==> config.mk <==
export PLATFORM = ihp-sg13g2
export DESIGN_NAME = lane_rd_fifo
export DESIGN_NICKNAME = d
export VERILOG_FILES = /design/src/rtl/ms_tip_pkg.sv /design/src/rtl/lane_rd_fifo_mem.sv /design/src/rtl/lane_rd_fifo.sv
export SDC_FILE = /design/constraint.sdc
export NUM_CORES = 1
export LEC_CHECK = 0
export BUFFER_PORTS_ARGS = -buffer_cell sg13g2_buf_2
export CAP_MARGIN = 10
export CORE_ASPECT_RATIO = 0.6
export CORE_MARGIN = 22
export CORE_UTILIZATION = 60
export CTS_BUF_LIST = sg13g2_buf_2 sg13g2_buf_4 sg13g2_buf_8
export DETAILED_ROUTE_END_ITERATION = 10
export GPL_TIMING_DRIVEN = 0
export PLACE_DENSITY = 0.82
export SLEW_MARGIN = 20
export SYNTH_ARGS = -nofsm -noshare
export SYNTH_HDL_FRONTEND = slang
export SYNTH_SLANG_ARGS = --single-unit
==> constraint.sdc <==
create_clock -name SCLK -period 2.6 [get_ports SCLK]
set_input_delay 0.52 -clock SCLK [delete_from_list [all_inputs] [get_ports SCLK]]
set_output_delay 0.52 -clock SCLK [all_outputs]
set_load 0.01 [all_outputs]
==> src/rtl/ms_tip_pkg.sv <==
// ---------------------------------------------------------------------------
// ms_tip_pkg
// Shared constants for the memory-subsystem read path. Every block on the
// read-data side of the lane controller pulls its lane width, default FIFO
// depth and lane count from here, so that they always agree.
//
// Contents:
//   LANE_DATA_WIDTH      bits per DQS lane per SCLK beat (8 DQ x 8 beats)
//   DEFAULT_FIFO_DEPTH   default read-FIFO depth per lane
//   DEFAULT_MIN_ENTRIES  default occupancy threshold for entries_in_fifo
//   IOG_DQS_LANES        number of DQS lanes feeding the controller
//   maxCount()           helper returning the larger of two occupancy counts
// ---------------------------------------------------------------------------
package ms_tip_pkg;

    localparam int LANE_DATA_WIDTH     = 64;
    localparam int DEFAULT_FIFO_DEPTH  = 8;
    localparam int DEFAULT_MIN_ENTRIES = 1;
    localparam int IOG_DQS_LANES       = 4;

    // Larger of two unsigned occupancy values; used by the high-water tracker.
    function automatic logic [7:0] maxCount(input logic [7:0] a, input logic [7:0] b);
        return (a > b) ? a : b;
    endfunction

endpackage : ms_tip_pkg

==> src/rtl/lane_rd_fifo_mem.sv <==
// ---------------------------------------------------------------------------
// lane_rd_fifo_mem
// DEPTH x DATA_WIDTH storage for one lane's read FIFO. Writes are
// synchronous; reads are registered, so data appears one SCLK after rd_en_i.
// The array itself has no reset, so it can map onto LSRAM/uSRAM. Only the
// output register is reset, because downstream logic sees it directly.
//
// Ports:
//   SCLK       in   fabric clock
//   reset_n    in   asynchronous, active-low reset (output register only)
//   wr_en_i    in   write strobe
//   wr_addr_i  in   write address
//   wr_data_i  in   write data
//   rd_en_i    in   read strobe; loads rd_data_o from rd_addr_i
//   rd_addr_i  in   read address
//   rd_data_o  out  registered read data; holds when rd_en_i is low
// ---------------------------------------------------------------------------
module lane_rd_fifo_mem
    import ms_tip_pkg::*;
#(
    parameter int DATA_WIDTH = LANE_DATA_WIDTH,
    parameter int DEPTH      = DEFAULT_FIFO_DEPTH,
    localparam int ADDR_W    = $clog2(DEPTH)
) (
    input  logic                  SCLK,
    input  logic                  reset_n,
    input  logic                  wr_en_i,
    input  logic [ADDR_W-1:0]     wr_addr_i,
    input  logic [DATA_WIDTH-1:0] wr_data_i,
    input  logic                  rd_en_i,
    input  logic [ADDR_W-1:0]     rd_addr_i,
    output logic [DATA_WIDTH-1:0] rd_data_o
);

    logic [DATA_WIDTH-1:0] mem_q [DEPTH];
    logic [DATA_WIDTH-1:0] rd_data_q;

    // Storage array: plain synchronous write, no reset so it stays a RAM.
    always_ff @(posedge SCLK) begin
        if (wr_en_i) begin
            mem_q[wr_addr_i] <= wr_data_i;
        end
    end

    // Registered read port. A read and a write to the same address in one
    // cycle returns the old contents, which is what a full FIFO doing a
    // simultaneous push and pop needs.
    always_ff @(posedge SCLK or negedge reset_n) begin
        if (!reset_n) begin
            rd_data_q <= '0;
        end else if (rd_en_i) begin
            rd_data_q <= mem_q[rd_addr_i];
        end
    end

    assign rd_data_o = rd_data_q;

endmodule : lane_rd_fifo_mem

==> src/rtl/lane_rd_fifo.sv <==
// ---------------------------------------------------------------------------
// lane_rd_fifo
// Per-DQS-lane read-data FIFO in the SCLK domain, directly upstream of the
// lane controller. It captures IOG read beats and raises entries_in_fifo once
// enough beats are buffered. The controller ANDs that bit across all lanes
// and pops every lane together with read_fifo_en. Popped data appears on
// rd_data one SCLK after the pop, in line with dfi_rddata_valid.
//
// Configuration macro:
//   LANE_RD_FIFO_HWM_EN  adds the hwm output, which holds the peak occupancy
//                        since reset or flush.
//
// Ports:
//   SCLK             in   fabric clock
//   reset_n          in   asynchronous, active-low reset
//   flush            in   synchronous clear of pointers, count and errors
//   iog_rd_valid     in   write strobe, one beat from the IOG lane
//   iog_rd_data      in   beat data
//   read_fifo_en     in   pop strobe from the lane controller
//   entries_in_fifo  out  occupancy >= MIN_ENTRIES (registered)
//   rd_data          out  registered popped beat
//   full             out  occupancy == DEPTH (registered)
//   overflow_err     out  sticky: write while full with no pop
//   underflow_err    out  sticky: pop while empty
//   hwm              out  peak occupancy (LANE_RD_FIFO_HWM_EN only)
// ---------------------------------------------------------------------------
module lane_rd_fifo
    import ms_tip_pkg::*;
#(
    parameter int DATA_WIDTH  = LANE_DATA_WIDTH,
    parameter int DEPTH       = DEFAULT_FIFO_DEPTH,
    parameter int MIN_ENTRIES = DEFAULT_MIN_ENTRIES,
    localparam int ADDR_W     = $clog2(DEPTH)
) (
    input  logic                  SCLK,
    input  logic                  reset_n,
    input  logic                  flush,
    input  logic                  iog_rd_valid,
    input  logic [DATA_WIDTH-1:0] iog_rd_data,
    input  logic                  read_fifo_en,
`ifdef LANE_RD_FIFO_HWM_EN
    output logic [ADDR_W:0]       hwm,
`endif
    output logic                  entries_in_fifo,
    output logic [DATA_WIDTH-1:0] rd_data,
    output logic                  full,
    output logic                  overflow_err,
    output logic                  underflow_err
);

    localparam logic [ADDR_W:0]   FULL_COUNT = (ADDR_W+1)'(DEPTH);
    localparam logic [ADDR_W:0]   MIN_COUNT  = (ADDR_W+1)'(MIN_ENTRIES);
    localparam logic [ADDR_W-1:0] PTR_ONE    = 1;
    localparam logic [ADDR_W:0]   CNT_ONE    = 1;

    logic [ADDR_W-1:0] wr_ptr_q, wr_ptr_d;
    logic [ADDR_W-1:0] rd_ptr_q, rd_ptr_d;
    logic [ADDR_W:0]   count_q, count_d;
    logic              entries_q, entries_d;
    logic              full_q, full_d;
    logic              overflow_q, overflow_d;
    logic              underflow_q, underflow_d;

    logic              pop_ok;
    logic              wr_accept;
    logic              mem_wr_en;
    logic              mem_rd_en;

    // A pop needs data already present, so a write into an empty FIFO never
    // falls through in the same cycle. A write to a full FIFO is accepted
    // only when a pop frees the slot in that same cycle.
    assign pop_ok    = read_fifo_en && (count_q != '0);
    assign wr_accept = iog_rd_valid && (!full_q || pop_ok);
    assign mem_wr_en = wr_accept && !flush;
    assign mem_rd_en = pop_ok && !flush;

    // Next-state for pointers, occupancy and sticky errors. Flush wins over
    // any write or pop in the same cycle and raises no error. The status
    // flags are computed from the next count so that they are registered but
    // still line up with the count.
    always_comb begin
        wr_ptr_d    = wr_ptr_q;
        rd_ptr_d    = rd_ptr_q;
        count_d     = count_q;
        overflow_d  = overflow_q;
        underflow_d = underflow_q;
        if (flush) begin
            wr_ptr_d    = '0;
            rd_ptr_d    = '0;
            count_d     = '0;
            overflow_d  = 1'b0;
            underflow_d = 1'b0;
        end else begin
            if (wr_accept) begin
                wr_ptr_d = wr_ptr_q + PTR_ONE;
            end
            if (pop_ok) begin
                rd_ptr_d = rd_ptr_q + PTR_ONE;
            end
            if (wr_accept && !pop_ok) begin
                count_d = count_q + CNT_ONE;
            end else if (pop_ok && !wr_accept) begin
                count_d = count_q - CNT_ONE;
            end
            if (iog_rd_valid && !wr_accept) begin
                overflow_d = 1'b1;
            end
            if (read_fifo_en && (count_q == '0)) begin
                underflow_d = 1'b1;
            end
        end
        entries_d = (count_d >= MIN_COUNT);
        full_d    = (count_d == FULL_COUNT);
    end

    // Control-state registers.
    always_ff @(posedge SCLK or negedge reset_n) begin
        if (!reset_n) begin
            wr_ptr_q    <= '0;
            rd_ptr_q    <= '0;
            count_q     <= '0;
            entries_q   <= 1'b0;
            full_q      <= 1'b0;
            overflow_q  <= 1'b0;
            underflow_q <= 1'b0;
        end else begin
            wr_ptr_q    <= wr_ptr_d;
            rd_ptr_q    <= rd_ptr_d;
            count_q     <= count_d;
            entries_q   <= entries_d;
            full_q      <= full_d;
            overflow_q  <= overflow_d;
            underflow_q <= underflow_d;
        end
    end

`ifdef LANE_RD_FIFO_HWM_EN
    logic [ADDR_W:0] hwm_q, hwm_d;

    // Peak occupancy tracks the next count, so it moves on the same edge as
    // the count itself.
    always_comb begin
        hwm_d = hwm_q;
        if (flush) begin
            hwm_d = '0;
        end else begin
            hwm_d = (ADDR_W+1)'(maxCount(8'(count_d), 8'(hwm_q)));
        end
    end

    always_ff @(posedge SCLK or negedge reset_n) begin
        if (!reset_n) begin
            hwm_q <= '0;
        end else begin
            hwm_q <= hwm_d;
        end
    end

    assign hwm = hwm_q;
`endif

    lane_rd_fifo_mem #(
        .DATA_WIDTH (DATA_WIDTH),
        .DEPTH      (DEPTH)
    ) u_mem (
        .SCLK      (SCLK),
        .reset_n   (reset_n),
        .wr_en_i   (mem_wr_en),
        .wr_addr_i (wr_ptr_q),
        .wr_data_i (iog_rd_data),
        .rd_en_i   (mem_rd_en),
        .rd_addr_i (rd_ptr_q),
        .rd_data_o (rd_data)
    );

    assign entries_in_fifo = entries_q;
    assign full            = full_q;
    assign overflow_err    = overflow_q;
    assign underflow_err   = underflow_q;

endmodule : lane_rd_fifo

==> ihp-sg13g2_excerpts/config.mk <==
# Excerpt of ihp-sg13g2/config.mk
# The design's config.mk overrides what is set with ?=.
export DONT_USE_CELLS += \
sg13g2_lgcp_1 \
sg13g2_sighold \
sg13g2_slgcp_1 \
sg13g2_dfrbp_2
export MIN_ROUTING_LAYER    ?= Metal2
export MAX_ROUTING_LAYER    ?= Metal5
==> ihp-sg13g2_excerpts/tech.lef <==
# Excerpt of ihp-sg13g2/lef/sg13g2_tech.lef
LAYER Metal1
  TYPE ROUTING ;
  DIRECTION HORIZONTAL ;
  PITCH 0.42 ;
  WIDTH 0.16 ;
END Metal1
LAYER Metal2
  TYPE ROUTING ;
  DIRECTION VERTICAL ;
  PITCH 0.48 ;
  WIDTH 0.20 ;
END Metal2
LAYER Metal3
  TYPE ROUTING ;
  DIRECTION HORIZONTAL ;
  PITCH 0.42 ;
  WIDTH 0.20 ;
END Metal3
LAYER Metal4
  TYPE ROUTING ;
  DIRECTION VERTICAL ;
  PITCH 0.48 ;
  WIDTH 0.20 ;
END Metal4
LAYER Metal5
  TYPE ROUTING ;
  DIRECTION HORIZONTAL ;
  PITCH 0.42 ;
  WIDTH 0.20 ;
END Metal5
# Excerpt of ihp-sg13g2/lef/sg13g2_stdcell.lef
SITE CoreSite
  CLASS CORE ;
  SIZE 0.48 BY 3.78 ;
END CoreSite
==> ihp-sg13g2_excerpts/setRC.tcl <==
# Excerpt of ihp-sg13g2/setRC.tcl
# Resistance in kohm and capacitance in pF, per um of wire. Final timing uses extracted values instead.
set_layer_rc -layer Metal2 -resistance 2.53519E-03 -capacitance 1.69121E-04
set_layer_rc -layer Metal3 -resistance 1.54329E-03 -capacitance 1.82832E-04
set_layer_rc -layer Metal4 -resistance 6.31424E-04 -capacitance 1.66454E-04
set_layer_rc -layer Metal5 -resistance 6.84051E-04 -capacitance 8.57431E-05
set_wire_rc -signal -resistance 2.07259E-03 -capacitance 1.73072E-04
set_wire_rc -clock -resistance 2.48603E-03 -capacitance 1.44812E-04
==> ihp-sg13g2_excerpts/cells.lib <==
/* Parts of the Liberty data used for synthesis and timing (excerpt, values as in the source). It
   holds, for a selection of cell families, the type with the most instances after synthesis of run
   1. It also covers part of the worst setup path after synthesis of run 1. Delay tables are given
   for some arcs of that path, cut to the rows and columns near its slews and loads. Where several
   tables fit an arc's edges, the slowest sets its delay; tables that set no delay on this path are
   left out. Everything else is left out. */
/* ihp-sg13g2/lib/sg13g2_stdcell_typ_1p20V_25C.lib */
library (sg13g2_stdcell_typ_1p20V_25C) {
  delay_model : table_lookup;
  capacitive_load_unit (1,pf);
  leakage_power_unit : "1pW";
  time_unit : "1ns";
  voltage_unit : "1V";
  nom_temperature : 25;
  nom_voltage : 1.2;
  operating_conditions (sg13g2_stdcell_typ_1p20V_25C) {
    process : 1;
    temperature : 25;
    voltage : 1.2;
  }
  lu_table_template (TIMING_DELAY_7x7ds1) {
    variable_1 : input_net_transition;
    variable_2 : total_output_net_capacitance;
  }
  cell (sg13g2_a21oi_1) {
    area : 9.072;
    cell_leakage_power : 114.477;
    pin (Y) {
      direction : "output";
      function : "!((A1*A2)+B1)";
      max_capacitance : 0.3;
    }
    pin (A1) {
      direction : "input";
      capacitance : 0.00301392;
      rise_capacitance : 0.00298592;
      fall_capacitance : 0.00304192;
    }
    pin (A2) {
      direction : "input";
      capacitance : 0.00304949;
      rise_capacitance : 0.00309582;
      fall_capacitance : 0.00300316;
    }
    pin (B1) {
      direction : "input";
      capacitance : 0.00287829;
      rise_capacitance : 0.0029488;
      fall_capacitance : 0.00280779;
    }
  }
  cell (sg13g2_buf_8) {
    area : 23.5872;
    pin (X) {
      direction : "output";
      function : "A";
      max_capacitance : 2.4;
      timing () {
        related_pin : "A";
        timing_sense : positive_unate;
        timing_type : combinational;
        cell_rise (TIMING_DELAY_7x7ds1) {
          index_1 ("0.0186, 0.0966");
          index_2 ("0.001, 0.1872");
          values ( \
            "0.0558704, 0.128711", \
            "0.0936785, 0.167695" \
          );
        }
      }
    }
    pin (A) {
      direction : "input";
      capacitance : 0.00856578;
      rise_capacitance : 0.00870885;
      fall_capacitance : 0.00842272;
    }
  }
  cell (sg13g2_dfrbpq_1) {
    area : 48.9888;
    cell_leakage_power : 510.516;
    pin (Q) {
      direction : "output";
      function : "IQ";
      max_capacitance : 0.3;
    }
    pin (CLK) {
      direction : "input";
      capacitance : 0.00276968;
      rise_capacitance : 0.00296935;
      fall_capacitance : 0.00253673;
    }
    pin (D) {
      direction : "input";
      capacitance : 0.00141962;
      rise_capacitance : 0.00140953;
      fall_capacitance : 0.00142972;
    }
    pin (RESET_B) {
      direction : "input";
      capacitance : 0.00508666;
      rise_capacitance : 0.00509659;
      fall_capacitance : 0.00507838;
    }
    ff (IQ,IQN) {
      clear : "RESET_B'";
      clocked_on : "CLK";
      next_state : "D";
    }
  }
  cell (sg13g2_inv_2) {
    area : 7.2576;
    pin (Y) {
      direction : "output";
      function : "!(A)";
      max_capacitance : 0.6;
      timing () {
        related_pin : "A";
        timing_sense : negative_unate;
        timing_type : combinational;
        cell_fall (TIMING_DELAY_7x7ds1) {
          index_1 ("0.0186, 0.0966");
          index_2 ("0.001, 0.0468");
          values ( \
            "0.0173028, 0.0716669", \
            "0.0342181, 0.117249" \
          );
        }
      }
    }
    pin (A) {
      direction : "input";
      capacitance : 0.00567488;
      rise_capacitance : 0.0057764;
      fall_capacitance : 0.00557335;
    }
  }
  cell (sg13g2_mux2_1) {
    area : 18.144;
    cell_leakage_power : 246.339;
    pin (X) {
      direction : "output";
      function : "(!S*A0)+(S*A1)";
      max_capacitance : 0.3;
      timing () {
        related_pin : "S";
        timing_sense : negative_unate;
        timing_type : combinational;
        when : "(A0 * !A1)";
        cell_fall (TIMING_DELAY_7x7ds1) {
          index_1 ("0.0186, 0.0966");
          index_2 ("0.001, 0.0234");
          values ( \
            "0.138607, 0.204684", \
            "0.171992, 0.237997" \
          );
        }
      }
    }
    pin (A0) {
      direction : "input";
      capacitance : 0.00278055;
      rise_capacitance : 0.00282301;
      fall_capacitance : 0.00273808;
    }
    pin (A1) {
      direction : "input";
      capacitance : 0.00288461;
      rise_capacitance : 0.0029269;
      fall_capacitance : 0.00284232;
    }
    pin (S) {
      direction : "input";
      capacitance : 0.00505031;
      rise_capacitance : 0.00509659;
      fall_capacitance : 0.00500403;
    }
  }
  cell (sg13g2_nand4_1) {
    area : 10.8864;
    pin (Y) {
      direction : "output";
      function : "!(A*B*C*D)";
      max_capacitance : 0.3;
      timing () {
        related_pin : "D";
        timing_sense : negative_unate;
        timing_type : combinational;
        cell_fall (TIMING_DELAY_7x7ds1) {
          index_1 ("0.0966, 0.174");
          index_2 ("0.001, 0.0234");
          values ( \
            "0.108794, 0.289985", \
            "0.1265, 0.313436" \
          );
        }
      }
    }
    pin (A) {
      direction : "input";
      capacitance : 0.00287103;
      rise_capacitance : 0.00290247;
      fall_capacitance : 0.00283958;
    }
    pin (B) {
      direction : "input";
      capacitance : 0.00301034;
      rise_capacitance : 0.00310698;
      fall_capacitance : 0.00291369;
    }
    pin (C) {
      direction : "input";
      capacitance : 0.00302907;
      rise_capacitance : 0.00313842;
      fall_capacitance : 0.00291972;
    }
    pin (D) {
      direction : "input";
      capacitance : 0.00299934;
      rise_capacitance : 0.00312127;
      fall_capacitance : 0.00287742;
    }
  }
  cell (sg13g2_nor3_2) {
    area : 16.3296;
    pin (Y) {
      direction : "output";
      function : "!(A+B+C)";
      max_capacitance : 0.6;
      timing () {
        related_pin : "C";
        timing_sense : negative_unate;
        timing_type : combinational;
        cell_rise (TIMING_DELAY_7x7ds1) {
          index_1 ("0.0186, 0.0966, 0.174");
          index_2 ("0.001, 0.0468, 0.078");
          values ( \
            "0.0462979, 0.253526, 0.390759", \
            "0.0695274, 0.282839, 0.420789", \
            "0.0837911, 0.313448, 0.451341" \
          );
        }
      }
    }
    pin (A) {
      direction : "input";
      capacitance : 0.00575969;
      rise_capacitance : 0.00569391;
      fall_capacitance : 0.00582547;
    }
    pin (B) {
      direction : "input";
      capacitance : 0.0057518;
      rise_capacitance : 0.00575015;
      fall_capacitance : 0.00575344;
    }
    pin (C) {
      direction : "input";
      capacitance : 0.00557185;
      rise_capacitance : 0.00574315;
      fall_capacitance : 0.00540054;
    }
  }
  cell (sg13g2_o21ai_1) {
    area : 9.072;
    pin (Y) {
      direction : "output";
      function : "!((A1+A2)*B1)";
      max_capacitance : 0.3;
      timing () {
        related_pin : "A1";
        timing_sense : negative_unate;
        timing_type : combinational;
        cell_rise (TIMING_DELAY_7x7ds1) {
          index_1 ("0.0186, 0.0966");
          index_2 ("0.001, 0.0234, 0.039");
          values ( \
            "0.0668415, 0.223627, 0.330984", \
            "0.0953483, 0.256032, 0.363672" \
          );
        }
      }
    }
    pin (A1) {
      direction : "input";
      capacitance : 0.00337155;
      rise_capacitance : 0.00346418;
      fall_capacitance : 0.00327892;
    }
    pin (A2) {
      direction : "input";
      capacitance : 0.0033406;
      rise_capacitance : 0.00352754;
      fall_capacitance : 0.00315366;
    }
    pin (B1) {
      direction : "input";
      capacitance : 0.00320963;
      rise_capacitance : 0.00329962;
      fall_capacitance : 0.00311964;
    }
  }
}
* Use of the excerpt's cells after synthesis of run 1
** Instances and area
- dfrbpq_1 :: count 590, area of all instances 28903.4 µm²
- mux2_1 :: count 513, area of all instances 9307.9 µm²
- a21oi_1 :: count 132, area of all instances 1197.5 µm²
- buf_8 :: count 35, area of all instances 825.6 µm²
- o21ai_1 :: count 4, area of all instances 36.3 µm²
- nor3_2 :: count 3, area of all instances 49.0 µm²
- nand4_1 :: count 2, area of all instances 21.8 µm²
- inv_2 :: count 1, area of all instances 7.3 µm²
- other types (26) :: count 483, area of all instances 8807.1 µm²
- total :: count 1763, area of all instances 49155.7 µm²

* Slew, load and delay along the worst setup path after synthesis of run 1
OpenSTA, ideal clock, no wires.
** Start of the path
- Path type :: input -> register
- Arrival at the input port :: 0.5200 ns
** Arc by arc
- buf_8 :: arc A->X, edge in and out rise->rise, slew at the input 0.0000 ns, fanout 8, load 0.0288 pF, cell delay 0.0577 ns, output arrival 0.5777 ns
- inv_2 :: arc A->Y, edge in and out rise->fall, slew at the input 0.0270 ns, fanout 3, load 0.0092 pF, cell delay 0.0294 ns, output arrival 0.6071 ns
- o21ai_1 :: arc A1->Y, edge in and out fall->rise, slew at the input 0.0216 ns, fanout 3, load 0.0093 pF, cell delay 0.1264 ns, output arrival 0.7334 ns
- nand4_1 :: arc D->Y, edge in and out rise->fall, slew at the input 0.1282 ns, fanout 1, load 0.0026 pF, cell delay 0.1289 ns, output arrival 0.8624 ns
- buf_2 :: arc A->X, edge in and out fall->fall, slew at the input 0.0728 ns, fanout 4, load 0.0217 pF, cell delay 0.1144 ns, output arrival 0.9768 ns
- nor3_2 :: arc C->Y, edge in and out fall->rise, slew at the input 0.0469 ns, fanout 1, load 0.0087 pF, cell delay 0.0900 ns, output arrival 1.0668 ns
- buf_8 :: arc A->X, edge in and out rise->rise, slew at the input 0.0962 ns, fanout 10, load 0.0726 pF, cell delay 0.1220 ns, output arrival 1.1887 ns
- buf_8 :: arc A->X, edge in and out rise->rise, slew at the input 0.0516 ns, fanout 10, load 0.0510 pF, cell delay 0.0916 ns, output arrival 1.2803 ns
- mux2_1 :: arc S->X, edge in and out rise->fall, slew at the input 0.0398 ns, fanout 1, load 0.0014 pF, cell delay 0.1490 ns, output arrival 1.4292 ns
** At the end point
- Data arrival time :: 1.4292 ns
- Required time :: 2.4779 ns
- Setup slack :: 1.0486 ns

==> metrics.txt, run 1 <==
# TYPE chip_impl_metric gauge
chip_impl_info{name="result_of_the_run",value="complete, but fails checks"} 1
chip_impl_info{name="failed_checks",value="fanout limit"} 1
chip_impl_metric{name="final.setup_skew",unit="ns"} 0.0205
chip_impl_metric{name="setup_tns",unit="ns"} 0
chip_impl_metric{name="antenna_found_initial",unit=""} 0
chip_impl_metric{name="power.combinational.fraction",unit="%"} 13.7
chip_impl_info{name="cp_cell_instances",value="buf_16, buf_1, nor4_2, o21ai_1, nand4_1, buf_2, nor2_2, buf_8, buf_1, buf_8, buf_1, mux2_1"} 1
chip_impl_metric{name="worst_ir_drop_on_vdd",unit="mV"} 10.7
chip_impl_metric{name="metal2Wirelength",unit="µm"} 48200
chip_impl_metric{name="slew-limit-headroom",unit="%"} 79.1
chip_impl_metric{name="ys_seq_area_share",unit="%"} 58.8
chip_impl_metric{name="power-per-cell-area",unit="nW/µm²"} 412
chip_impl_metric{name="antenna-diode-count",unit=""} 0
chip_impl_metric{name="synth_xor_xnor_area_share",unit="%"} 0.207
chip_impl_metric{name="swShare",unit="%"} 18.0
chip_impl_metric{name="clockPowerShare",unit="%"} 21.5
chip_impl_metric{name="grtUsagemetal3",unit="%"} 20.6
chip_impl_metric{name="setup_viol_count_final",unit=""} 0
chip_impl_metric{name="layout_worst_path_cycle_share",unit="%"} 96.1
chip_impl_metric{name="hold_buffer_count_at_cts",unit=""} 0
chip_impl_metric{name="grt_pass1_wl",unit="µm"} 144000
chip_impl_metric{name="timing.reg2reg.setup_slack",unit="ns"} 0.10
chip_impl_metric{name="place_congestion",unit=""} 0.499
chip_impl_metric{name="timing.final.hold_violations",unit=""} 0
chip_impl_info{name="reg2reg_capture_point",value="u_mem.mem_q[7][53]"} 1
chip_impl_metric{name="die_w",unit="µm"} 414
chip_impl_metric{name="drt_first_iter_violations",unit=""} 633
chip_impl_metric{name="power_leakage",unit="nW"} 1940
chip_impl_metric{name="reg2regPathDepth",unit=""} 12
chip_impl_metric{name="num-fill-cells",unit=""} 3254
chip_impl_metric{name="metal4_usage",unit="%"} 0.156
chip_impl_info{name="worst-setup-path-type",value="reg2reg"} 1
chip_impl_metric{name="slowest_delay",unit="ns"} 0.37
chip_impl_info{name="worst_setup_path_startpoint",value="count_q[0]"} 1
chip_impl_metric{name="layout_min_cycle_time",unit="ns"} 2.50
chip_impl_metric{name="synthesis.area_per_instance",unit="µm²"} 27.9
chip_impl_metric{name="synthSimpleGateAreaFrac",unit="%"} 3.16
chip_impl_info{name="capture_point_of_the_worst_path",value="u_mem.mem_q[7][53]"} 1
chip_impl_metric{name="final_layout_size_suffix_gt1_share",unit="%"} 10.9
chip_impl_metric{name="cp_max_fo",unit=""} 8
chip_impl_metric{name="grt.metal2_usage",unit="%"} 25.9
chip_impl_metric{name="synth.ff_latch_count",unit=""} 590
chip_impl_info{name="root_buffer",value="sg13g2_buf_8"} 1
chip_impl_metric{name="grt_max_degree",unit=""} 17
chip_impl_metric{name="count_of_pins_on_the_block_boundary",unit=""} 137
chip_impl_metric{name="syn_inst",unit=""} 1763
chip_impl_metric{name="cts.repair_timing.setup_buffer_count",unit=""} 0
chip_impl_metric{name="vias_per_cell",unit=""} 6.15
chip_impl_metric{name="finalMaxSlewViolations",unit=""} 0
chip_impl_metric{name="cts-buffers-inserted",unit=""} 91
chip_impl_metric{name="netlist_area",unit="µm²"} 49200
chip_impl_metric{name="wl_metal4",unit="µm"} 1400
chip_impl_metric{name="share_seq_of_total_power",unit="%"} 64.8
chip_impl_metric{name="hpwlAfterDp",unit="µm"} 74700
chip_impl_metric{name="tightest_slew",unit="ns"} 0.524
chip_impl_metric{name="initial_utilization",unit="%"} 60.7
chip_impl_info{name="critical_path.endpoint_type",value="flop"} 1
chip_impl_metric{name="synth.lib_cells_used.distinct",unit=""} 34
chip_impl_metric{name="power_report.internal_total",unit="mW"} 19.2
chip_impl_metric{name="synth_warnings",unit=""} 1
chip_impl_info{name="grt_busiest_layer",value="Metal2"} 1
chip_impl_metric{name="max-cap-violations",unit=""} 0
chip_impl_metric{name="grt_util_all_layers",unit="%"} 11.5
chip_impl_info{name="cts_tree",value="done"} 1
chip_impl_metric{name="detail_route.drc_violations",unit=""} 0
chip_impl_info{name="r2r_start",value="count_q[0]"} 1
chip_impl_metric{name="wirelength",unit="µm"} 97800
chip_impl_info{name="largest_family_of_logic_cells_by_synthesized_area",value="multiplexers"} 1
chip_impl_metric{name="antenna_violating_nets_left",unit=""} 0
chip_impl_info{name="timing.hold.worst.class",value="reg2reg"} 1
chip_impl_metric{name="path_clk_slew",unit="ns"} 0.03
chip_impl_info{name="critical_path.startpoint_type",value="flop"} 1
chip_impl_metric{name="dieArea",unit="µm²"} 110000
chip_impl_metric{name="timing.critical_path.arrival",unit="ns"} 2.73
chip_impl_metric{name="post_cts_resized",unit=""} 0
chip_impl_metric{name="num_vias",unit=""} 15800
chip_impl_info{name="rsz0062_at_grt",value="false"} 1
chip_impl_metric{name="cts.path.max_buffers",unit=""} 3
chip_impl_metric{name="vias_in_the_first_global_route",unit=""} 17600
chip_impl_metric{name="clkSinkCount",unit=""} 590
chip_impl_metric{name="metal3RoutedLength",unit="µm"} 48200
chip_impl_metric{name="synthToLayoutAreaGrowth",unit="%"} 15.4
chip_impl_metric{name="num_tap_cells",unit=""} 0
chip_impl_metric{name="finalNetCount",unit=""} 2631
chip_impl_metric{name="total_power",unit="mW"} 23.4
chip_impl_metric{name="portBuffers",unit=""} 69
chip_impl_metric{name="die_h",unit="µm"} 266
chip_impl_metric{name="synth-compound-area-share",unit="%"} 2.67
chip_impl_info{name="critPathSlowestCell",value="sg13g2_buf_1"} 1
chip_impl_metric{name="reported_net_switching_power",unit="mW"} 4.21
chip_impl_metric{name="worstPathRequired",unit="ns"} 2.83
chip_impl_metric{name="fmax",unit="MHz"} 400
chip_impl_metric{name="ctsHtreeMaxLevel",unit=""} 4
chip_impl_metric{name="cell_row_count",unit=""} 58
chip_impl_metric{name="synth_mux_area_share",unit="%"} 28.9
chip_impl_metric{name="grt_remaining_overflow",unit=""} 0
chip_impl_metric{name="coreArea",unit="µm²"} 80900
chip_impl_metric{name="clkLatencyLatePin",unit="ns"} 0.37
chip_impl_metric{name="drt-wirelength-per-cell",unit="µm"} 38.1
chip_impl_metric{name="drt-pass1-iter-count",unit=""} 5
chip_impl_info{name="path_common_cell",value="sg13g2_buf_1"} 1
chip_impl_metric{name="max_fanout_violation_count",unit=""} 1
stage by stage:
step           worst slack [ns]  instance area [µm²]  util, %  cells  hold slack [ns]
5_1_grt                  0.0118                56700     70.1   2568            0.307
4_1_cts                  0.0246                56700     70.1   2568            0.291
3_5_place_dp            0.00714                54400     67.2   2469            0.281
6_report                  0.102                56700     70.1   2568            0.287
3_3_place_gp              0.550                53500     66.1   2343            0.273
2_1_floorplan              1.05                52900        -   2274            0.287
layout make-up:
type	count	area, µm²	share of cell area [%]
Sequential cell	590	28900	51.0
Inverter	9	50.8	0.0896
Timing Repair Buffer	195	1550	2.74
Buffer	193	3040	5.36
Multi-Input combinational cell	970	17200	30.2
Clock buffer	97	2290	4.03
Clock inverter	2	10.9	0.0192
Tie cell	512	3720	6.55
how the worst min path moves through the flow:
| stage | startpoint | endpoint | slack, ns | cells past startpoint |
|---|---|---|---|---|
| after global routing | underflow_err | underflow_err | 0.31 | 2 |
| after floorplan | overflow_err | overflow_err | 0.29 | 2 |
| after detailed placement | underflow_err | underflow_err | 0.28 | 2 |
| after CTS | underflow_err | underflow_err | 0.29 | 2 |
| final | underflow_err | underflow_err | 0.29 | 2 |
| after global placement | overflow_err | overflow_err | 0.27 | 2 |
kinds of logic (layout without fill, tap and decap cells):
family,after synthesis,after routing
XOR/XNOR,7,7
other,1,512
flip-flops,590,590
multiplexers,641,641
buffers and inverters,202,496
AO/OA/AOI/OAI,142,142
AND/OR/NAND/NOR,180,180
flip-flops by register name (all words and copies together) (netlist names):
| register | count |
|---|---|
| entries_in_fifo | 1 |
| full | 1 |
| u_mem.rd_data_o | 64 |
| underflow_err | 1 |
| wr_ptr_q | 3 |
| rd_ptr_q | 3 |
| overflow_err | 1 |
| count_q | 4 |
| u_mem.mem_q | 512 |
cells in the mapped netlist:
library cell     number  area share [%]
sg13g2_nand4_1        2           0.044
sg13g2_xor2_1         2           0.059
sg13g2_nand2_1        5           0.074
sg13g2_mux2_1       513              19
sg13g2_buf_16        26             2.4
sg13g2_a21oi_1      132             2.4
sg13g2_inv_2          1           0.015
sg13g2_a221oi_1       1           0.030
sg13g2_a22oi_1        1           0.022
sg13g2_nand3b_1       1           0.026
sg13g2_dfrbpq_1     590              59
sg13g2_nor2b_1       65             1.2
sg13g2_buf_8         35             1.7
sg13g2_mux4_1       128             9.9
sg13g2_or4_1          2           0.059
sg13g2_nor2_2         1           0.022
sg13g2_nand3_1        6            0.11
sg13g2_buf_4          2           0.059
sg13g2_nor4_1         2           0.044
sg13g2_or3_1          1           0.026
sg13g2_nor2_1        79             1.2
sg13g2_nor3_1         4           0.074
sg13g2_nand2b_1       6            0.11
sg13g2_buf_2         35            0.65
sg13g2_a21oi_2        1           0.030
sg13g2_buf_1         95             1.4
sg13g2_xnor2_1        5            0.15
sg13g2_inv_1          8           0.089
sg13g2_a21o_1         3           0.078
sg13g2_tiehi          1           0.015
sg13g2_nor3_2         3            0.10
sg13g2_and2_1         1           0.018
sg13g2_o21ai_1        4           0.074
sg13g2_nor4_2         2           0.089
routing by layer:
metal	part of all wire (%)	vias to the layer above
Metal4	1.4	2
Metal5	0.0092	-
Metal2	49	7535
Metal3	49	191
Metal1	-	8056
worst max-delay path: cells and delay by family, from the launching register on:
| family | cells | cell delay, ns |
|---|---|---|
| flip-flops | 1 | 0.22 |
| AND/OR/NAND/NOR | 3 | 0.32 |
| multiplexers | 1 | 0.23 |
| buffers and inverters | 7 | 1.37 |
| AO/OA/AOI/OAI | 1 | 0.21 |
power groups by stage:
| stage | sequential, mW | combinational, mW | clock [mW] |
|---|---|---|---|
| after floorplan | 15.1 | 2.19 | 0 |
| after global placement | 15.2 | 3.03 | 0 |
| after detailed placement | 15.2 | 3.20 | 0 |
| after CTS | 15.1 | 3.23 | 5.02 |
| after global routing | 15.2 | 3.47 | 5.34 |
| final | 15.1 | 3.21 | 5.03 |
cell usage in the layout, fill, tap and decap left out, types with 4 or more instances in the layout:
cell / n
sg13g2_a21oi_1: 132
sg13g2_buf_1: 214
sg13g2_buf_16: 26
sg13g2_buf_2: 111
sg13g2_buf_8: 132
sg13g2_dfrbpq_1: 590
sg13g2_inv_1: 10
sg13g2_mux2_1: 513
sg13g2_mux4_1: 128
sg13g2_nand2_1: 5
sg13g2_nand2b_1: 6
sg13g2_nand3_1: 6
sg13g2_nor2_1: 79
sg13g2_nor2b_1: 65
sg13g2_nor3_1: 4
sg13g2_o21ai_1: 4
sg13g2_tiehi: 512
sg13g2_xnor2_1: 5
No activity file was read; power rests on OpenSTA's default activity.
==> run 2, diff against run 1 <==
Settings changed: CORE_MARGIN 22 to 24, CTS_BUF_LIST sg13g2_buf_2 sg13g2_buf_4 sg13g2_buf_8 to unset, MAX_ROUTING_LAYER set to Metal4.
==> metrics.txt, run 2 (same netlist as run 1, synthesis figures left out) <==
# TYPE chip_impl_metric gauge
chip_impl_metric{name="die_h",unit="µm"} 270
chip_impl_metric{name="layout_min_cycle_time",unit="ns"} 2.52
chip_impl_metric{name="dieArea",unit="µm²"} 113000
chip_impl_metric{name="final_layout_size_suffix_gt1_share",unit="%"} 10.8
chip_impl_metric{name="metal2Wirelength",unit="µm"} 50100
chip_impl_metric{name="slew-limit-headroom",unit="%"} 74.8
chip_impl_info{name="layout_commonest_cell",value="sg13g2_dfrbpq_1"} 1
chip_impl_metric{name="worst_ir_drop_on_vdd",unit="mV"} 4.98
chip_impl_metric{name="die_w",unit="µm"} 418
chip_impl_metric{name="count_of_pins_on_the_block_boundary",unit=""} 137
chip_impl_metric{name="path_clk_slew",unit="ns"} 0.02
chip_impl_info{name="cts_tree",value="done"} 1
chip_impl_metric{name="num-fill-cells",unit=""} 3013
chip_impl_metric{name="timing.final.hold_violations",unit=""} 0
chip_impl_metric{name="hold-path-cell-count",unit=""} 2
chip_impl_metric{name="placed_cell_area",unit="µm²"} 54400
chip_impl_metric{name="finalNetCount",unit=""} 2631
chip_impl_metric{name="wl_metal4",unit="µm"} 1630
chip_impl_info{name="root_buffer",value="sg13g2_buf_16"} 1
chip_impl_metric{name="tightest_slew",unit="ns"} 0.632
chip_impl_metric{name="antenna-diode-count",unit=""} 0
chip_impl_metric{name="place_congestion",unit=""} 0.560
chip_impl_metric{name="power_leakage",unit="nW"} 1880
chip_impl_info{name="failed_checks",value="fanout limit"} 1
chip_impl_metric{name="grt_remaining_overflow",unit=""} 0
chip_impl_metric{name="hold_buffer_count_at_cts",unit=""} 0
chip_impl_metric{name="power_report.internal_total",unit="mW"} 21.9
chip_impl_metric{name="grt_pass1_wl",unit="µm"} 146000
chip_impl_metric{name="largest_reg_flops",unit=""} 512
chip_impl_metric{name="util_after_layout",unit="%"} 72.7
chip_impl_metric{name="cts-buffers-inserted",unit=""} 91
chip_impl_info{name="critical_path.endpoint_type",value="flop"} 1
chip_impl_metric{name="grt_max_degree",unit=""} 17
chip_impl_metric{name="setup_viol_count_final",unit=""} 0
chip_impl_metric{name="synthToLayoutAreaGrowth",unit="%"} 19.7
chip_impl_metric{name="share_seq_of_total_power",unit="%"} 57.1
chip_impl_metric{name="swShare",unit="%"} 17.7
chip_impl_metric{name="vias_per_cell",unit=""} 6.24
chip_impl_metric{name="grt_util_all_layers",unit="%"} 15.7
chip_impl_info{name="worst-setup-path-type",value="reg2reg"} 1
chip_impl_metric{name="portBuffers",unit=""} 69
chip_impl_info{name="r2r_start",value="count_q[1]"} 1
chip_impl_metric{name="coreArea",unit="µm²"} 80900
chip_impl_metric{name="reg2regPathDepth",unit=""} 12
chip_impl_info{name="timing.hold.worst.class",value="reg2reg"} 1
chip_impl_metric{name="fmax",unit="MHz"} 396
chip_impl_metric{name="clkLatencyLatePin",unit="ns"} 0.33
chip_impl_metric{name="timing.reg2reg.setup_slack",unit="ns"} 0.08
chip_impl_metric{name="cts.path.max_buffers",unit=""} 3
chip_impl_metric{name="metal3RoutedLength",unit="µm"} 48100
chip_impl_metric{name="num_vias",unit=""} 16000
chip_impl_metric{name="worstPathRequired",unit="ns"} 2.80
chip_impl_metric{name="clockPowerShare",unit="%"} 30.7
chip_impl_info{name="critical_path.startpoint_type",value="flop"} 1
chip_impl_metric{name="cp_max_fo",unit=""} 8
chip_impl_metric{name="layout_worst_path_cycle_share",unit="%"} 97.1
chip_impl_metric{name="final.setup_skew",unit="ns"} 0.00712
chip_impl_metric{name="drt-pass1-iter-count",unit=""} 4
chip_impl_metric{name="detail_route.drc_violations",unit=""} 0
chip_impl_metric{name="power-per-cell-area",unit="nW/µm²"} 452
chip_impl_metric{name="reported_net_switching_power",unit="mW"} 4.71
chip_impl_metric{name="hpwlAfterDp",unit="µm"} 75100
chip_impl_metric{name="drt-wirelength-per-cell",unit="µm"} 38.9
chip_impl_info{name="result_of_the_run",value="complete, but fails checks"} 1
chip_impl_info{name="worstHoldEndpoint",value="underflow_err"} 1
chip_impl_metric{name="clkSinkCount",unit=""} 590
chip_impl_metric{name="max_fanout_violation_count",unit=""} 1
chip_impl_metric{name="finalMaxSlewViolations",unit=""} 0
chip_impl_info{name="worst_setup_path_startpoint",value="count_q[1]"} 1
chip_impl_metric{name="total_power",unit="mW"} 26.6
chip_impl_metric{name="antenna_violating_nets_left",unit=""} 0
chip_impl_metric{name="power.combinational.fraction",unit="%"} 12.2
chip_impl_metric{name="antenna_found_initial",unit=""} 0
chip_impl_metric{name="wirelength",unit="µm"} 99900
chip_impl_metric{name="timing.critical_path.arrival",unit="ns"} 2.73
chip_impl_metric{name="cell_row_count",unit=""} 58
chip_impl_metric{name="ctsHtreeMaxLevel",unit=""} 4
chip_impl_metric{name="initial_utilization",unit="%"} 60.7
chip_impl_metric{name="drt_first_iter_violations",unit=""} 682
chip_impl_metric{name="max-cap-violations",unit=""} 0
chip_impl_info{name="reg2reg_capture_point",value="u_mem.mem_q[2][42]"} 1
chip_impl_metric{name="fin_area",unit="µm²"} 58800
chip_impl_info{name="timing.hold.worst.start",value="underflow_err"} 1
chip_impl_info{name="final_cell_mix",value="sg13g2_dfrbpq_1, sg13g2_mux2_1, sg13g2_tiehi, sg13g2_buf_1, sg13g2_a21oi_1"} 1
chip_impl_metric{name="vias_in_the_first_global_route",unit=""} 17600
chip_impl_info{name="largest_register",value="u_mem.mem_q"} 1
chip_impl_metric{name="num_tap_cells",unit=""} 0
chip_impl_metric{name="setup_tns",unit="ns"} 0
==> run 2: changes by cell type in the layout (fill, tap and decap cells not counted), sizes merged <==
cell  change
inv       -1
==> run 2: power groups by stage <==
stage | Combinational [mW] | Clock [mW] | Sequential, mW
floorplan | 2.19 | 0 | 15.1
global placement | 3.04 | 0 | 15.2
detailed placement | 3.20 | 0 | 15.2
CTS | 3.24 | 8.16 | 15.2
global route | 3.48 | 8.47 | 15.3
finish | 3.23 | 8.16 | 15.2
==> run 2: area by class of cell <==
class / count / area [µm²] / share of cell area (%)
Sequential cell: 590 / 28900 / 49.1
Clock inverter: 1 / 7.26 / 0.0123
Multi-Input combinational cell: 970 / 17200 / 29.2
Inverter: 9 / 50.8 / 0.0864
Tie cell: 512 / 3720 / 6.32
Buffer: 193 / 3040 / 5.17
Timing Repair Buffer: 195 / 1550 / 2.63
Clock buffer: 97 / 4400 / 7.48
==> run 2: per-stage QoR <==
step	setup slack [ns]	cells	hold WS, ns
2_1_floorplan	1.05	2274	0.287
3_3_place_gp	0.554	2343	0.275
3_5_place_dp	0.00995	2469	0.291
4_1_cts	0.0482	2567	0.300
5_1_grt	-0.00505	2567	0.315
6_report	0.0754	2567	0.291
==> run 2: worst max-delay path by stage <==
stage / to / slack [ns] / cells after the start
final: u_mem.mem_q[2][42] / 0.08 / 12
after global routing: u_mem.mem_q[2][42] / -0.005 / 12
after CTS: u_mem.mem_q[0][38] / 0.05 / 12
after detailed placement: u_mem.mem_q[0][38] / 0.01 / 10
after global placement: u_mem.rd_data_o[37] / 0.55 / 1
after floorplan: u_mem.mem_q[4][10] / 1.05 / 9
==> run 2: repair_timing <==
item,in CTS,in global routing
setup buffers,0,0
gates resized for setup,0,3
endpoints found under the hold margin,0,0
endpoints found under the setup margin,0,54
==> run 2: critical path, stage by stage, from the launching register on <==
cell and delay (ns):
sg13g2_dfrbpq_1 0.20, sg13g2_buf_16 0.09, sg13g2_buf_1 0.14, sg13g2_or4_1 0.25, sg13g2_buf_8 0.09, sg13g2_a21oi_2 0.10, sg13g2_nor4_2 0.08, sg13g2_nand3_1 0.08
sg13g2_buf_8 0.11, sg13g2_buf_1 0.49, sg13g2_buf_16 0.21, sg13g2_buf_1 0.30, sg13g2_mux2_1 0.24
==> run 2: metal layers <==
metal | global-route usage [%] | share of wire [%]
Metal4 | 0.134 | 1.6
Metal3 | 20.2 | 48
Metal2 | 25.8 | 50
Metal5 | - | 0
==> run 3, diff against run 2 <==
Settings changed: BUFFER_PORTS_ARGS -buffer_cell sg13g2_buf_2 to unset, DONT_BUFFER_PORTS set to 1, PLACE_DENSITY 0.82 to 0.8.
==> metrics.txt, run 3 (same netlist as run 1, synthesis figures left out) <==
# TYPE chip_impl_metric gauge
chip_impl_info{name="result_of_the_run",value="complete, but fails checks"} 1
chip_impl_info{name="failed_checks",value="fanout limit"} 1
chip_impl_metric{name="clkLatencyLatePin",unit="ns"} 0.34
chip_impl_metric{name="reported_net_switching_power",unit="mW"} 4.62
chip_impl_metric{name="post_cts_resized",unit=""} 0
chip_impl_metric{name="num_vias",unit=""} 15500
chip_impl_metric{name="metal4_usage",unit="%"} 0.138
chip_impl_metric{name="portBuffers",unit=""} 0
chip_impl_metric{name="wirelength",unit="µm"} 97000
chip_impl_metric{name="grt_pass1_wl",unit="µm"} 142000
chip_impl_metric{name="cts.path.max_buffers",unit=""} 3
chip_impl_info{name="layout_commonest_cell",value="sg13g2_dfrbpq_1"} 1
chip_impl_info{name="root_buffer",value="sg13g2_buf_16"} 1
chip_impl_info{name="grt_busiest_layer",value="Metal2"} 1
chip_impl_metric{name="drt_first_iter_violations",unit=""} 676
chip_impl_metric{name="clockPowerShare",unit="%"} 31.2
chip_impl_metric{name="slew-limit-headroom",unit="%"} 75.1
chip_impl_metric{name="clkSinkCount",unit=""} 590
chip_impl_info{name="timing.hold.worst.class",value="in2async"} 1
chip_impl_info{name="reg2reg_capture_point",value="u_mem.mem_q[1][53]"} 1
chip_impl_metric{name="placement.setup.worst_slack",unit="ns"} -0.0195
chip_impl_metric{name="path_clk_slew",unit="ns"} 0.02
chip_impl_metric{name="drt-pass1-iter-count",unit=""} 4
chip_impl_metric{name="largest_reg_flops",unit=""} 512
chip_impl_metric{name="reg2regPathDepth",unit=""} 12
chip_impl_metric{name="power.combinational.fraction",unit="%"} 10.3
chip_impl_metric{name="drt-wirelength-per-cell",unit="µm"} 39.0
chip_impl_metric{name="grt_util_all_layers",unit="%"} 15.3
chip_impl_metric{name="tightest_slew",unit="ns"} 0.625
chip_impl_metric{name="power_leakage",unit="nW"} 1910
chip_impl_metric{name="cts.repair_timing.setup_buffer_count",unit=""} 0
chip_impl_metric{name="share_seq_of_total_power",unit="%"} 58.4
chip_impl_metric{name="power-per-cell-area",unit="nW/µm²"} 452
chip_impl_metric{name="initial_utilization",unit="%"} 60.7
chip_impl_metric{name="grt.metal2_usage",unit="%"} 25.1
chip_impl_metric{name="num-fill-cells",unit=""} 3107
chip_impl_metric{name="fmax",unit="MHz"} 406
chip_impl_metric{name="setup_tns",unit="ns"} 0
chip_impl_metric{name="worst_setup_margin",unit="ns"} 0.137
chip_impl_info{name="worst-setup-path-type",value="reg2reg"} 1
chip_impl_metric{name="hold_buffer_count_at_cts",unit=""} 0
chip_impl_metric{name="count_of_pins_on_the_block_boundary",unit=""} 137
chip_impl_metric{name="hpwlAfterDp",unit="µm"} 71300
chip_impl_metric{name="dp.cells",unit=""} 2385
chip_impl_metric{name="swShare",unit="%"} 17.6
chip_impl_metric{name="layout_min_cycle_time",unit="ns"} 2.46
chip_impl_metric{name="total_power",unit="mW"} 26.2
chip_impl_metric{name="grt_remaining_overflow",unit=""} 0
chip_impl_metric{name="synthToLayoutAreaGrowth",unit="%"} 18.2
chip_impl_metric{name="die_w",unit="µm"} 418
chip_impl_metric{name="power_report.internal_total",unit="mW"} 21.6
chip_impl_metric{name="layout_worst_path_cycle_share",unit="%"} 94.7
chip_impl_metric{name="detail_route.drc_violations",unit=""} 0
chip_impl_metric{name="timing.reg2reg.setup_slack",unit="ns"} 0.14
chip_impl_metric{name="placed_cell_area",unit="µm²"} 53700
chip_impl_metric{name="finalNetCount",unit=""} 2550
chip_impl_metric{name="num_tap_cells",unit=""} 0
chip_impl_info{name="cts_tree",value="done"} 1
chip_impl_metric{name="die_h",unit="µm"} 270
chip_impl_info{name="critical_path.startpoint_type",value="flop"} 1
chip_impl_metric{name="setup_viol_count_final",unit=""} 0
chip_impl_info{name="critical_path.endpoint_type",value="flop"} 1
chip_impl_metric{name="max_fanout_violation_count",unit=""} 1
chip_impl_metric{name="dieArea",unit="µm²"} 113000
chip_impl_metric{name="worst_ir_drop_on_vdd",unit="mV"} 8.25
chip_impl_metric{name="coreArea",unit="µm²"} 80900
chip_impl_metric{name="worstPathRequired",unit="ns"} 2.80
chip_impl_metric{name="antenna_found_initial",unit=""} 0
chip_impl_info{name="final_cell_mix",value="sg13g2_dfrbpq_1, sg13g2_mux2_1, sg13g2_tiehi, sg13g2_buf_1, sg13g2_a21oi_1"} 1
chip_impl_metric{name="cell_row_count",unit=""} 58
chip_impl_metric{name="antenna_violating_nets_left",unit=""} 0
chip_impl_metric{name="timing.final.hold_violations",unit=""} 0
chip_impl_metric{name="final.setup_skew",unit="ns"} 0.0195
chip_impl_metric{name="ctsHtreeMaxLevel",unit=""} 4
chip_impl_metric{name="finalNonFillerCells",unit=""} 2486
chip_impl_metric{name="vias_in_the_first_global_route",unit=""} 17200
chip_impl_metric{name="finalMaxSlewViolations",unit=""} 0
chip_impl_metric{name="final_layout_size_suffix_gt1_share",unit="%"} 8.33
chip_impl_metric{name="vias_per_cell",unit=""} 6.24
chip_impl_metric{name="cp_max_fo",unit=""} 8
chip_impl_metric{name="cts-buffers-inserted",unit=""} 91
chip_impl_metric{name="whs",unit="ns"} 0.309
chip_impl_metric{name="antenna-diode-count",unit=""} 0
chip_impl_metric{name="timing.critical_path.arrival",unit="ns"} 2.66
chip_impl_info{name="rsz0062_at_grt",value="false"} 1
chip_impl_metric{name="fin_area",unit="µm²"} 58100
chip_impl_metric{name="grt_max_degree",unit=""} 79
chip_impl_metric{name="place_congestion",unit=""} 0.564
chip_impl_info{name="r2r_start",value="count_q[1]"} 1
chip_impl_metric{name="util_after_layout",unit="%"} 71.8
chip_impl_metric{name="max-cap-violations",unit=""} 0
chip_impl_info{name="largest_register",value="u_mem.mem_q"} 1
chip_impl_metric{name="grtUsagemetal3",unit="%"} 19.5
run 3: cell count changes in the layout (fill, tap and decap cells not counted), sizes merged:
cell / before / now
buf: 485 / 404
run 3: how the worst max path moves through the flow:
stage                         endpoint  cells after the start          from
floorplan           u_mem.mem_q[4][10]                      9  read_fifo_en
global placement    u_mem.mem_q[6][28]                      9  read_fifo_en
detailed placement  u_mem.mem_q[4][61]                     11  read_fifo_en
CTS                 u_mem.mem_q[2][62]                     12    count_q[1]
global route        u_mem.mem_q[1][53]                     12    count_q[0]
finish              u_mem.mem_q[1][53]                     12    count_q[1]
run 3: power groups by stage:
stage / clock network (mW) / registers [mW] / logic (mW)
floorplan: 0 / 15.1 / 2.19
global placement: 0 / 15.4 / 2.51
detailed placement: 0 / 15.4 / 2.66
CTS: 8.17 / 15.4 / 2.70
global route: 8.49 / 15.5 / 2.93
finish: 8.19 / 15.3 / 2.71
run 3: layer usage:
metal | vias to the layer above | wire [µm]
Metal1 | 7901 | -
Metal2 | 7411 | 48900
Metal3 | 204 | 46400
Metal4 | 0 | 1740
Metal5 | - | 0
run 3: final cells by class:
type                            count  area [µm²]  share of cell area [%]
Buffer                            193        3040                    5.23
Clock buffer                       97        4400                    7.57
Clock inverter                      1        7.26                  0.0125
Inverter                            9        50.8                  0.0874
Multi-Input combinational cell    970       17200                    29.5
Sequential cell                   590       28900                    49.7
Tie cell                          512        3720                    6.40
Timing Repair Buffer              114         833                    1.43
run 3: critical path, cell delays in order (launching register included):
cell and delay, ns:
sg13g2_dfrbpq_1 0.20, sg13g2_buf_16 0.08, sg13g2_buf_1 0.14, sg13g2_or4_1 0.25, sg13g2_buf_8 0.09, sg13g2_a21oi_2 0.10
sg13g2_nor4_2 0.07, sg13g2_nand3_1 0.09, sg13g2_buf_8 0.11, sg13g2_buf_1 0.48, sg13g2_buf_16 0.21, sg13g2_buf_1 0.27
sg13g2_mux2_1 0.24
